File: src/rtl/shift_scheduler_pkg.sv
// shift_scheduler_pkg: shared widths, shift op encodings and FSM state encodings
package shift_scheduler_pkg;
    localparam int DEF_WIDTH = 32;
    localparam int DEF_SHIFT_WIDTH = 5;
    localparam int DEF_OPS = 2;
    localparam logic [1:0] LEFT_SHIFTA = 2'b00;
    localparam logic [1:0] LEFT_SHIFTL = 2'b01;
    localparam logic [1:0] RIGHT_SHIFTA = 2'b10;
    localparam logic [1:0] RIGHT_SHIFTL = 2'b11;
    typedef enum logic [1:0] {
        ST_IDLE = 2'd0,
        ST_SHIFT = 2'd1,
        ST_RESP = 2'd2
    } state_t;
endpackage

File: src/rtl/shift_scheduler_if.sv
// shift_scheduler_if: two request ports plus one response port with backpressure
//   master: the two requesters and the response consumer
//   slave : the scheduler
interface shift_scheduler_if
    import shift_scheduler_pkg::*;
#(
    parameter int WIDTH = DEF_WIDTH,
    parameter int SHIFT_WIDTH = DEF_SHIFT_WIDTH,
    parameter int OPS = DEF_OPS
);
    logic i_req0_valid;
    logic i_req1_valid;
    logic [WIDTH-1:0] i_req0_data;
    logic [WIDTH-1:0] i_req1_data;
    logic [SHIFT_WIDTH-1:0] i_req0_shift;
    logic [SHIFT_WIDTH-1:0] i_req1_shift;
    logic [OPS-1:0] i_req0_op;
    logic [OPS-1:0] i_req1_op;
    logic o_req0_ready;
    logic o_req1_ready;
    logic o_rsp_valid;
    logic [WIDTH-1:0] o_rsp_data;
    logic o_rsp_id;
    logic i_rsp_ready;

    modport slave (
        input i_req0_valid, i_req1_valid, i_req0_data, i_req1_data,
              i_req0_shift, i_req1_shift, i_req0_op, i_req1_op, i_rsp_ready,
        output o_req0_ready, o_req1_ready, o_rsp_valid, o_rsp_data, o_rsp_id
    );

    modport master (
        output i_req0_valid, i_req1_valid, i_req0_data, i_req1_data,
               i_req0_shift, i_req1_shift, i_req0_op, i_req1_op, i_rsp_ready,
        input o_req0_ready, o_req1_ready, o_rsp_valid, o_rsp_data, o_rsp_id
    );
endinterface

File: src/rtl/shifter.sv
// shifter: combinational barrel shifter, output is zero unless i_start is high
//   i_start: enable, i_data/i_shift/i_op: operand, amount and operation, o_data: result
module shifter
    import shift_scheduler_pkg::*;
#(
    parameter int WIDTH = DEF_WIDTH,
    parameter int SHIFT_WIDTH = DEF_SHIFT_WIDTH,
    parameter int OPS = DEF_OPS
) (
    input  logic                   i_start,
    input  logic [WIDTH-1:0]       i_data,
    input  logic [SHIFT_WIDTH-1:0] i_shift,
    input  logic [OPS-1:0]         i_op,
    output logic [WIDTH-1:0]       o_data
);
    // kept in its own signed net so the unsigned ternary below cannot turn >>> logical
    logic signed [WIDTH-1:0] asr;

    always_comb asr = $signed(i_data) >>> i_shift;

    always_comb
        o_data = !i_start ? '0 :
                 i_op == RIGHT_SHIFTA ? asr :
                 i_op == RIGHT_SHIFTL ? i_data >> i_shift :
                 i_data << i_shift;
endmodule

File: src/rtl/shift_scheduler.sv
// shift_scheduler: round-robin share of one shifter between two requesters
//   i_clk, i_rst (async, active high)
//   bus.slave: req0/req1 valid/ready + operand, response valid/ready + data + id
module shift_scheduler
    import shift_scheduler_pkg::*;
#(
    parameter int WIDTH = DEF_WIDTH,
    parameter int SHIFT_WIDTH = DEF_SHIFT_WIDTH,
    parameter int OPS = DEF_OPS
) (
    input logic i_clk,
    input logic i_rst,
    shift_scheduler_if.slave bus
);
    state_t state, state_nx;
    logic ptr, grant1, start, op_id, res_id;
    logic [WIDTH-1:0] op_data, res_data, sh_out;
    logic [SHIFT_WIDTH-1:0] op_shift;
    logic [OPS-1:0] op_op;

    // req1 wins when alone or when both request and it is req1's turn
    always_comb grant1 = bus.i_req1_valid && (!bus.i_req0_valid || ptr);

    always_ff @(posedge i_clk or posedge i_rst)
        if (i_rst) state <= ST_IDLE;
        else state <= state_nx;

    always_comb
        state_nx = state == ST_IDLE ? ((bus.i_req0_valid || bus.i_req1_valid) ? ST_SHIFT : ST_IDLE) :
                   state == ST_SHIFT ? ST_RESP :
                   bus.i_rsp_ready ? ST_IDLE : ST_RESP;

    always_comb begin
        bus.o_req0_ready = !i_rst && state == ST_IDLE && bus.i_req0_valid && !grant1;
        bus.o_req1_ready = !i_rst && state == ST_IDLE && grant1;
        bus.o_rsp_valid = state == ST_RESP;
        bus.o_rsp_data = res_data;
        bus.o_rsp_id = res_id;
        start = state == ST_SHIFT;
    end

    always_ff @(posedge i_clk or posedge i_rst)
        if (i_rst) begin
            ptr <= 1'b0;
            op_data <= '0;
            op_shift <= '0;
            op_op <= '0;
            op_id <= 1'b0;
            res_data <= '0;
            res_id <= 1'b0;
        end else begin
            if (bus.o_req0_ready || bus.o_req1_ready) begin
                op_data <= grant1 ? bus.i_req1_data : bus.i_req0_data;
                op_shift <= grant1 ? bus.i_req1_shift : bus.i_req0_shift;
                op_op <= grant1 ? bus.i_req1_op : bus.i_req0_op;
                op_id <= grant1;
            end
            if (start) begin
                res_data <= sh_out;
                res_id <= op_id;
            end
            if (bus.o_rsp_valid && bus.i_rsp_ready) ptr <= !res_id;
        end

    shifter #(.WIDTH(WIDTH), .SHIFT_WIDTH(SHIFT_WIDTH), .OPS(OPS)) u_shifter (
        .i_start(start),
        .i_data(op_data),
        .i_shift(op_shift),
        .i_op(op_op),
        .o_data(sh_out)
    );
endmodule

File: src/flat_wrapper.sv
// flat-port wrapper written by rule: the top's interface ports become plain ports
module shift_scheduler_flat import shift_scheduler_pkg::*;
#(
    parameter int WIDTH = DEF_WIDTH,
    parameter int SHIFT_WIDTH = DEF_SHIFT_WIDTH,
    parameter int OPS = DEF_OPS
)
  (i_clk, i_rst, bus_i_req0_valid, bus_i_req1_valid, bus_i_req0_data, bus_i_req1_data, bus_i_req0_shift, bus_i_req1_shift, bus_i_req0_op, bus_i_req1_op, bus_i_rsp_ready, bus_o_req0_ready, bus_o_req1_ready, bus_o_rsp_valid, bus_o_rsp_data, bus_o_rsp_id);
  shift_scheduler_if #(.WIDTH(WIDTH), .SHIFT_WIDTH(SHIFT_WIDTH), .OPS(OPS)) bus_i ();
  input logic i_clk;
  input logic i_rst;
  input wire logic [$bits(bus_i.i_req0_valid)-1:0] bus_i_req0_valid;
  input wire logic [$bits(bus_i.i_req1_valid)-1:0] bus_i_req1_valid;
  input wire logic [$bits(bus_i.i_req0_data)-1:0] bus_i_req0_data;
  input wire logic [$bits(bus_i.i_req1_data)-1:0] bus_i_req1_data;
  input wire logic [$bits(bus_i.i_req0_shift)-1:0] bus_i_req0_shift;
  input wire logic [$bits(bus_i.i_req1_shift)-1:0] bus_i_req1_shift;
  input wire logic [$bits(bus_i.i_req0_op)-1:0] bus_i_req0_op;
  input wire logic [$bits(bus_i.i_req1_op)-1:0] bus_i_req1_op;
  input wire logic [$bits(bus_i.i_rsp_ready)-1:0] bus_i_rsp_ready;
  output wire logic [$bits(bus_i.o_req0_ready)-1:0] bus_o_req0_ready;
  output wire logic [$bits(bus_i.o_req1_ready)-1:0] bus_o_req1_ready;
  output wire logic [$bits(bus_i.o_rsp_valid)-1:0] bus_o_rsp_valid;
  output wire logic [$bits(bus_i.o_rsp_data)-1:0] bus_o_rsp_data;
  output wire logic [$bits(bus_i.o_rsp_id)-1:0] bus_o_rsp_id;
  assign bus_i.i_req0_valid = bus_i_req0_valid;
  assign bus_i.i_req1_valid = bus_i_req1_valid;
  assign bus_i.i_req0_data = bus_i_req0_data;
  assign bus_i.i_req1_data = bus_i_req1_data;
  assign bus_i.i_req0_shift = bus_i_req0_shift;
  assign bus_i.i_req1_shift = bus_i_req1_shift;
  assign bus_i.i_req0_op = bus_i_req0_op;
  assign bus_i.i_req1_op = bus_i_req1_op;
  assign bus_i.i_rsp_ready = bus_i_rsp_ready;
  assign bus_o_req0_ready = bus_i.o_req0_ready;
  assign bus_o_req1_ready = bus_i.o_req1_ready;
  assign bus_o_rsp_valid = bus_i.o_rsp_valid;
  assign bus_o_rsp_data = bus_i.o_rsp_data;
  assign bus_o_rsp_id = bus_i.o_rsp_id;
  shift_scheduler #(.WIDTH(WIDTH), .SHIFT_WIDTH(SHIFT_WIDTH), .OPS(OPS)) u_core (.i_clk(i_clk), .i_rst(i_rst), .bus(bus_i));
endmodule
File: config.mk
export PLATFORM = ihp-sg13g2
export DESIGN_NAME = shift_scheduler_flat
export DESIGN_NICKNAME = d
export VERILOG_FILES = /design/src/rtl/shift_scheduler_pkg.sv /design/src/rtl/shift_scheduler_if.sv /design/src/rtl/shifter.sv /design/src/rtl/shift_scheduler.sv /design/src/flat_wrapper.sv
export SDC_FILE = /design/constraint.sdc
export NUM_CORES = 1
export LEC_CHECK = 0
export ABC_AREA = 1
export BUFFER_PORTS_ARGS = -buffer_cell sg13g2_buf_2
export CORE_UTILIZATION = 60
export DETAILED_ROUTE_END_ITERATION = 8
export HOLD_SLACK_MARGIN = 0.05
export PLACE_DENSITY = 0.83
export SKIP_LAST_GASP = 1
export SLEW_MARGIN = 20
export SYNTH_ARGS = -nofsm -noshare
export SYNTH_HDL_FRONTEND = slang
export SYNTH_SLANG_ARGS = --single-unit
File: constraint.sdc
create_clock -name i_clk -period 2.86 [get_ports i_clk]
set_input_delay 0.572 -clock i_clk [delete_from_list [all_inputs] [get_ports i_clk]]
set_output_delay 0.572 -clock i_clk [all_outputs]
set_load 0.01 [all_outputs]
==> results of run 1 <==
## final cells by class
type / instances / area, sq um
Multi-Input combinational cell: 838 / 7340
Fill cell: 1124 / 6420
Sequential cell: 76 / 3720
Timing Repair Buffer: 232 / 1900
Clock buffer: 17 / 749
Inverter: 98 / 591
Clock inverter: 4 / 21.8
## layout by cell type (no fill, tap or decap)
cell type / n
a221oi_1: 5
nor2_2: 10
inv_1: 93
nor3_1: 11
nor2_1: 81
nand2_1: 242
nor4_1: 3
nor2b_2: 2
nor3_2: 2
o21ai_1: 98
inv_4: 1
a22oi_1: 50
inv_16: 1
a21oi_1: 126
buf_1: 113
buf_16: 16
inv_8: 1
inv_2: 6
buf_8: 1
nand2b_1: 25
nor2b_1: 4
nand4_1: 2
and3_1: 2
a21o_1: 6
and2_1: 18
nand2_2: 17
nand2b_2: 2
mux2_1: 4
buf_2: 119
dfrbpq_1: 76
nand3b_1: 1
nand3_1: 118
a21oi_2: 9
## synth_stat cells (9+ instances only)
library cell,number,area [sq um]
nand2_2,17,185
dfrbpq_1,76,3720
a21oi_1,126,1140
a21oi_2,9,131
buf_1,31,225
nand3_1,118,1070
o21ai_1,98,889
buf_2,22,200
nand2_1,242,1760
buf_4,11,160
and2_1,18,163
nor2_1,81,588
inv_1,89,484
nor3_1,11,99.8
nor2_2,10,109
nand2b_1,25,227
a22oi_1,50,542
## routing by layer
| metal | vias up | global-route usage (%) | routed length [um] |
|---|---|---|---|
| Metal1 | 4044 | - | - |
| Metal4 | 16 | 1.40 | 3070 |
| Metal3 | 455 | 20.9 | 14400 |
| Metal2 | 3701 | 32.2 | 14600 |
| Metal5 | - | 0 | 110 |
## worst max path at each step
stage | cells past startpoint | endpoint | start
after global routing | 6 | bus_o_req0_ready | bus_i_req0_valid
after floorplan | 5 | bus_o_req1_ready | i_rst
final | 6 | bus_o_req0_ready | bus_i_req0_valid
after global placement | 6 | bus_o_req0_ready | bus_i_req0_valid
after CTS | 6 | bus_o_req0_ready | bus_i_req0_valid
after detailed placement | 6 | bus_o_req0_ready | bus_i_req0_valid
## worst reg2reg max path, stage delays in order, from the launching register on
cell      delay [ps]
dfrbpq_1         380
buf_1            250
buf_1            220
nand2_1          130
nand3_1           80
nand3_1          150
nand3_1           90
a21oi_1           70
o21ai_1          180
nand2b_1         120
nand3_1          100
nand2_1           40
## stage by stage
step	utilization [%]	hold WS (ps)
after global routing	69.0	305
final	69.0	286
after global placement	65.3	280
after floorplan	-	269
after detailed placement	65.3	280
after CTS	69.0	289
## flip-flops by register name (all words and copies together), names as in the netlist
register / count
u_core.op_id: 1
u_core.ptr: 1
u_core.op_data: 32
u_core.state: 2
u_core.op_shift: 5
u_core.bus.o_rsp_data: 32
u_core.bus.o_rsp_id: 1
u_core.op_op: 2
## kinds of logic after synthesis
kind of cell           Yosys count
buffers and inverters          174
DFF                             76
and+or+nand+nor                540
AOI/OAI and AO/OA              294
muxes                            4
==> impl_metrics.toml, run 1 <==
[synthesis]
synth.yosys.seq_area_share_pct = 29.5
synth-simple-area-share_pct = 34.9
synth_xor_area_share_pct = 0
yosysWarnings = 1
syn_area_sq_mm = 0.0126
yosys_register_bits = 76
synth_ff_type = "dfrbpq_1"
synth_nets = 1171
synth_compound_area_share_pct = 22.6
syn_avg_cell_area_sq_um = 11.6
ys_types = 34
synthMuxAreaShare_pct = 0.575
syn_inst = 1088
synth_comb_area_leader = "simple AND/OR/NAND/NOR gates"

[clock_tree]
cts_tree = "done"
holdBufCountCts = 0
numCtsBuffers = 17
htree_levels = 4
clock_path_buffers = 2
cts_sinks = 76
path_clk_slew_ps = 30
root_buffer = "buf_8"
post_cts.repair.setup_buffers = 0
cts-resized-gates = 0
insertion_delay_ps = 300

[detailed_routing]
ant_nets = 0
via_count = 8216
vias_per_cell = 6.49
post_drt_wl_per_cell_um = 25.4
routed_wl_mm = 32.2
drt_iter0_drc = 665
firstDrtPassIters = 5
drcViolationCount = 0

[floorplan]
die_area_sq_mm = 0.0324
rows = 38
nWellTaps = 0
start_util_pct = 60.9
ioPinCount = 119
die_x_um = 180
die_y_um = 180
core-area_sq_mm = 0.0208

[cells_and_area]
nets = 1346
antennaDiodeCount = 0
stdcell_count = 1265
syn_to_final_growth_pct = 13.4
final_area_sq_mm = 0.0143
drive_gt1_share_pct = 14.8

[timing]
finalCritPeriodShare_pct = 71.2
relSlewSlack_pct = 85.3
grt_setup_unrepaired = "false"
finalHoldViolCount = 0
slew_viol_final = 0
drv_fanout = 1
period_needed_ps = 2040
finalSetupTns_ps = 0
fin_ws_ps = 824
skew_ps = 3.69
tightest_slew_ps = 369
setup_viol = 0
clock.fmax_mhz = 491

[worst_setup_path]
cpLargestDelayFamily = "buffers and inverters"
required_ps = 2290
cp.buffers_inverters = 4
reg2regPathDepth = 11
critPathArrivalTime_ps = 1460
rr_startpoint = "u_core.op_shift[0]"
crit_path_top_delay_cell = "o21ai_1"
critPathMaxStageDelay_ps = 300
startpoint_type = "input port"
r2r-end = "u_core.bus.o_rsp_data[9]"
worstSetupEndpointType = "output pin"
worstSetupPathType = "input port to output pin"
worstPathCellList = "buf_2 > inv_1 > o21ai_1 > inv_1 > nor4_1 > buf_2"
path_max_fanout = 8
ff2ff_setup_slack_ps = 930

[place]
dpl_worst_slack_ps = 817
dp_cells = 1244
place_area_sq_mm = 0.0136
dp_hpwl_mm = 26.4
numPortBuffers = 118
place_congestion = 0.615

[hold_path]
min_path_cells = 2
hold_start = "u_core.bus.o_rsp_data[13]"
hold_path.class = "register to register"
holdPathEnd = "u_core.bus.o_rsp_data[13]"

[run_status]
outcome = "finished, violations left"
violations = "max-fanout violations"

[global_route]
antenna_found_initial = 0
first_global_vias = 8045
gr-total-overflow = 0
grt_use_total_pct = 13.3
grt_max_degree = 17
grt_pass1_wl_mm = 50.7

[flow_run]
cap_violations = 0
Power of run 1 is not shown: default switching activity piles up to over one toggle a cycle in this logic, so the estimate is an artifact.
==> inputs of run 2 (changes only) <==
CORE_UTILIZATION = 54   (was 60)
PLACE_DENSITY = 0.78   (was 0.83)
clock period = 1.7 ns   (was 2.86 ns; I/O delays follow)
==> run 2 against run 1 <==
The flow still finishes with violations (max-fanout violations). First-iteration DRC count grew 24%. Clock skew is essentially flat. Sequential share of layout area shrank 0.71 points. Critical path type is now register to register. Largest cell class unchanged. Highest routed layer unchanged.
==> impl_metrics.toml, run 2 (synthesis gave the netlist of run 1 again) <==
[flow_run]
cap_violations = 0

[detailed_routing]
drt_iter0_drc = 825
routed_wl_mm = 33.3
post_drt_wl_per_cell_um = 25.6
vias_per_cell = 6.38
via_count = 8329
drcViolationCount = 0
ant_nets = 0
firstDrtPassIters = 5

[worst_setup_path]
crit_path_top_delay_cell = "dfrbpq_2"
worstSetupEndpointType = "register"
worstSetupPathType = "register to register"
cpLargestDelayFamily = "simple AND/OR/NAND/NOR gates"
worstPathCellList = "buf_8 > inv_16 > buf_1 > nand2_1 > and2_1 > nand2_1 > o21ai_1 > o21ai_1 > nand2_1 > nand3_1 > nand2_1 > nor2b_1 > nand2_1 > nand2_1"
cp_common_cell = "nand2_1"
required_ps = 1880
path_max_fanout = 7
startpoint_type = "register"
critPathMaxStageDelay_ps = 220
critPathArrivalTime_ps = 1740
rr_startpoint = "u_core.op_shift[0]"
critPathLaunch = "u_core.op_shift[0]"
cp.buffers_inverters = 3

[power]
cellPowerDensity_mw_per_mm2 = 981
peakVddDrop_mv = 30.9
p_leak_nw = 597

[global_route]
grt_max_degree = 17
grt_use_total_pct = 12.6
antenna_found_initial = 0
first_global_vias = 8275
gr-total-overflow = 0
grt_pass1_wl_mm = 52.3

[timing]
finalCritPeriodShare_pct = 91.7
drv_fanout = 1
setup_viol = 0
skew_ps = 3.92
clock.fmax_mhz = 641
relSlewSlack_pct = 90.1
slew_viol_final = 0
grt_setup_unrepaired = "false"
finalSetupTns_ps = 0
period_needed_ps = 1560
tightest_slew_ps = 249
finalHoldViolCount = 0

[floorplan]
rows = 40
nWellTaps = 0
die_y_um = 188
die_x_um = 188
ioPinCount = 119
die_area_sq_mm = 0.0353
start_util_pct = 54.7
core-area_sq_mm = 0.0231

[run_status]
violations = "max-fanout violations"
outcome = "finished, violations left"

[clock_tree]
root_buffer = "buf_8"
path_clk_slew_ps = 30
cts_tree = "done"
cts_sinks = 76
insertion_delay_ps = 300
htree_levels = 4
clock_path_buffers = 2
numCtsBuffers = 17

[place]
place_congestion = 0.619
place_area_sq_mm = 0.0139
dp_cells = 1283
numPortBuffers = 118
dp_hpwl_mm = 27.6

[hold_path]
hold_start = "bus_i_rsp_ready"
hold_path.class = "input port to register"

[cells_and_area]
final_cell_mix = "nand2_1 (242), buf_1 (137), a21oi_1 (126), buf_2 (126), nand3_1 (118)"
stdcell_count = 1305
drive_gt1_share_pct = 15.7
antennaDiodeCount = 0
nets = 1386
final_area_sq_mm = 0.0147
final_common_cell = "nand2_1"
syn_to_final_growth_pct = 16.7
[run 2: cell count changes in the layout (fill, tap and decap cells not counted)]
cell / change
dfrbpq_2: +1
inv_4: +1
buf_1: +24
buf_2: +7
buf_8: +4
dfrbpq_1: -1
inv_1: -1
buf_4: +5
[run 2: layout make-up]
cell class,instances,area [sq um]
clock buffers,17,749
clock inverters,4,21.8
fillers,1300,8340
inverters,98,597
multi-input cells,838,7340
flip-flops and latches,76,3720
repair buffers,272,2300
[run 2: report_power, final]
group | total, mW | switching (mW) | internal [mW]
registers | 4.03 | 0.432 | 3.60
logic | 8.39 | 5.47 | 2.92
clock network | 2.03 | 0.615 | 1.41
total | 14.5 | 6.52 | 7.93
[run 2: repair_timing]
action                                  CTS  global route
resized for setup                         0             2
hold buffers                              0             0
setup buffers                             0             1
hold endpoints to repair                  0             0
endpoints found under the setup margin    0            25
[run 2: worst register-to-register path: stages (launching register included)]
cell	delay, ps
dfrbpq_2	220
buf_8	100
inv_16	30
buf_1	120
nand2_1	120
and2_1	120
nand2_1	50
o21ai_1	90
o21ai_1	210
nand2_1	90
nand3_1	50
nand2_1	50
nor2b_1	70
nand2_1	90
nand2_1	40
[run 2: routing by layer]
metal   GRT usage [%]  vias to the layer above  wire [um]
Metal1              -                     4127          -
Metal2           29.9                     3715      14900
Metal3           20.4                      458      15100
Metal4           1.28                       29       3080
Metal5              0                        -        236
[run 2: stage by stage]
step	total power, mW	hold WS, ps	setup slack (ps)	util, %
after global routing	15.5	175	15.9	63.9
after global placement	12.0	276	66.7	60.4
after CTS	14.2	169	38.3	63.7
after floorplan	9.87	269	270	-
final	14.5	193	141	63.9
after detailed placement	12.1	281	58.5	60.4
[run 2: final timing paths]
| path | end | slack, ps | depth (start not counted) |
|---|---|---|---|
| min | u_core.state[1] | 190 | 2 |
| max reg2reg | u_core.bus.o_rsp_data[1] | 140 | 14 |
| min in group asynchronous | u_core.state[0] | 300 | 2 |
| max in group asynchronous | u_core.op_data[5] | 840 | 5 |
| max | u_core.bus.o_rsp_data[1] | 140 | 14 |
| min reg2reg | u_core.bus.o_rsp_data[5] | 290 | 2 |
Note: power is estimated with default switching activity, not from simulation.
==> inputs of run 3 (changes only) <==
CORE_UTILIZATION = 35   (was 54)
PLACE_DENSITY = 0.54   (was 0.78)
==> run 3 against run 2 <==
The flow still finishes with violations (max-fanout violations). Fmax fell by 2.7%. Non-clock buffer count grew 17. Setup slack lost 44 ps. Critical path type unchanged. Largest cell class unchanged. Hold slack improved by 6.7 ps.
==> impl_metrics.toml, run 3 (synthesis gave the netlist of run 1 again) <==
[cells_and_area]
nets = 1403
syn_to_final_growth_pct = 18.1
fill_cells = 2387
final_cell_mix = "nand2_1 (242), buf_2 (146), buf_1 (134)"
drive_gt1_share_pct = 16.9
final_area_sq_mm = 0.0149
antennaDiodeCount = 0
final_common_cell = "nand2_1"

[detailed_routing]
drt_iter0_drc = 588
firstDrtPassIters = 5
routed_wl_mm = 37.4
metal2_length_mm = 17.5
wl_metal3_mm = 17.8
wl_metal4_mm = 1.93
via_count = 8285
vias_per_cell = 6.27
post_drt_wl_per_cell_um = 28.3
ant_nets = 0
drcViolationCount = 0

[worst_setup_path]
cp.buffers_inverters = 4
crit_path_top_delay_cell = "dfrbpq_1"
path_max_fanout = 8
worstSetupEndpointType = "register"
startpoint_type = "register"
critPathArrivalTime_ps = 1790
worstPathCellList = "buf_8 > buf_8 > buf_2 > nand2_2 > o21ai_1 > nand2b_1 > o21ai_1 > nand2b_2 > buf_1 > nand2b_2 > nand2b_1 > nand2_1 > nand2_2 > a21oi_2"
cpLargestDelayFamily = "simple AND/OR/NAND/NOR gates"
critPathMaxStageDelay_ps = 190
worstSetupPathType = "register to register"
required_ps = 1890

[place]
place_congestion = 0.542
dp_hpwl_mm = 31.5
dpl_worst_slack_ps = 107
place_area_sq_mm = 0.0141
numPortBuffers = 118

[global_route]
antenna_found_initial = 0
first_global_vias = 8342
gr-total-overflow = 0
grt_pass1_wl_mm = 56.9
grt_use_total_pct = 9.86
grt_max_degree = 17

[floorplan]
die_y_um = 225
core-area_sq_mm = 0.0351
nWellTaps = 0
rows = 49
die_x_um = 225
ioPinCount = 119
die_area_sq_mm = 0.0506
start_util_pct = 36.0

[clock_tree]
numCtsBuffers = 17
cts_sinks = 76
root_buffer = "buf_8"
cts_tree = "done"
insertion_delay_ps = 310
clock_path_buffers = 2
htree_levels = 4
path_clk_slew_ps = 30

[timing]
drv_fanout = 1
setup_viol = 0
finalSetupTns_ps = 0
skew_ps = 9.80
finalHoldViolCount = 0
slew_viol_final = 0
clock.fmax_mhz = 624
relSlewSlack_pct = 89.7
finalCritPeriodShare_pct = 94.3
tightest_slew_ps = 259
period_needed_ps = 1600
fin_ws_ps = 97.0

[run_status]
outcome = "finished, violations left"
violations = "max-fanout violations"

[hold_path]
hold_path.class = "input port to register"

[flow_run]
cap_violations = 0
## run 3: timing repair
action / 4_1_cts / 5_1_grt
setup buffers: 0 / 2
gates resized for setup: 0 / 1
hold buffers: 0 / 0
setup endpoints to repair: 0 / 7
## run 3: stage by stage
step,util [%],hold slack [ps],cells
floorplan,-,269,1088
global placement,40.2,277,1299
detailed placement,40.2,285,1299
CTS,42.4,160,1320
global route,42.5,159,1322
finish,42.5,199,1322
## run 3: layer usage
layer | share of wire [%] | vias up | track usage [%]
Metal3 | 48 | 292 | 16.8
Metal4 | 5.2 | 6 | 0.129
Metal2 | 47 | 3815 | 22.9
Metal1 | - | 4172 | -
Metal5 | 0.34 | - | 0.157
## run 3: cell type report
type | instances | area (sq um) | share of cell area, %
Inverter | 98 | 597 | 4.00
Clock buffer | 17 | 749 | 5.02
Sequential cell | 76 | 3720 | 25.0
Clock inverter | 4 | 21.8 | 0.146
Multi-Input combinational cell | 838 | 7340 | 49.2
Timing Repair Buffer | 289 | 2480 | 16.6
## run 3: final timing paths
kind	slack, ps	cells past startpoint	start	to
setup / recovery	100	14	u_core.op_shift[0]	u_core.bus.o_rsp_data[28]
hold / removal	200	2	bus_i_rsp_ready	u_core.state[1]
setup reg to reg	100	14	u_core.op_shift[0]	u_core.bus.o_rsp_data[28]
hold reg to reg	290	2	u_core.bus.o_rsp_data[20]	u_core.bus.o_rsp_data[20]
max in group asynchronous	660	5	i_rst	u_core.bus.o_rsp_data[31]
min in group asynchronous	260	2	i_rst	u_core.state[0]
Power of run 3 is left out for the same reason.
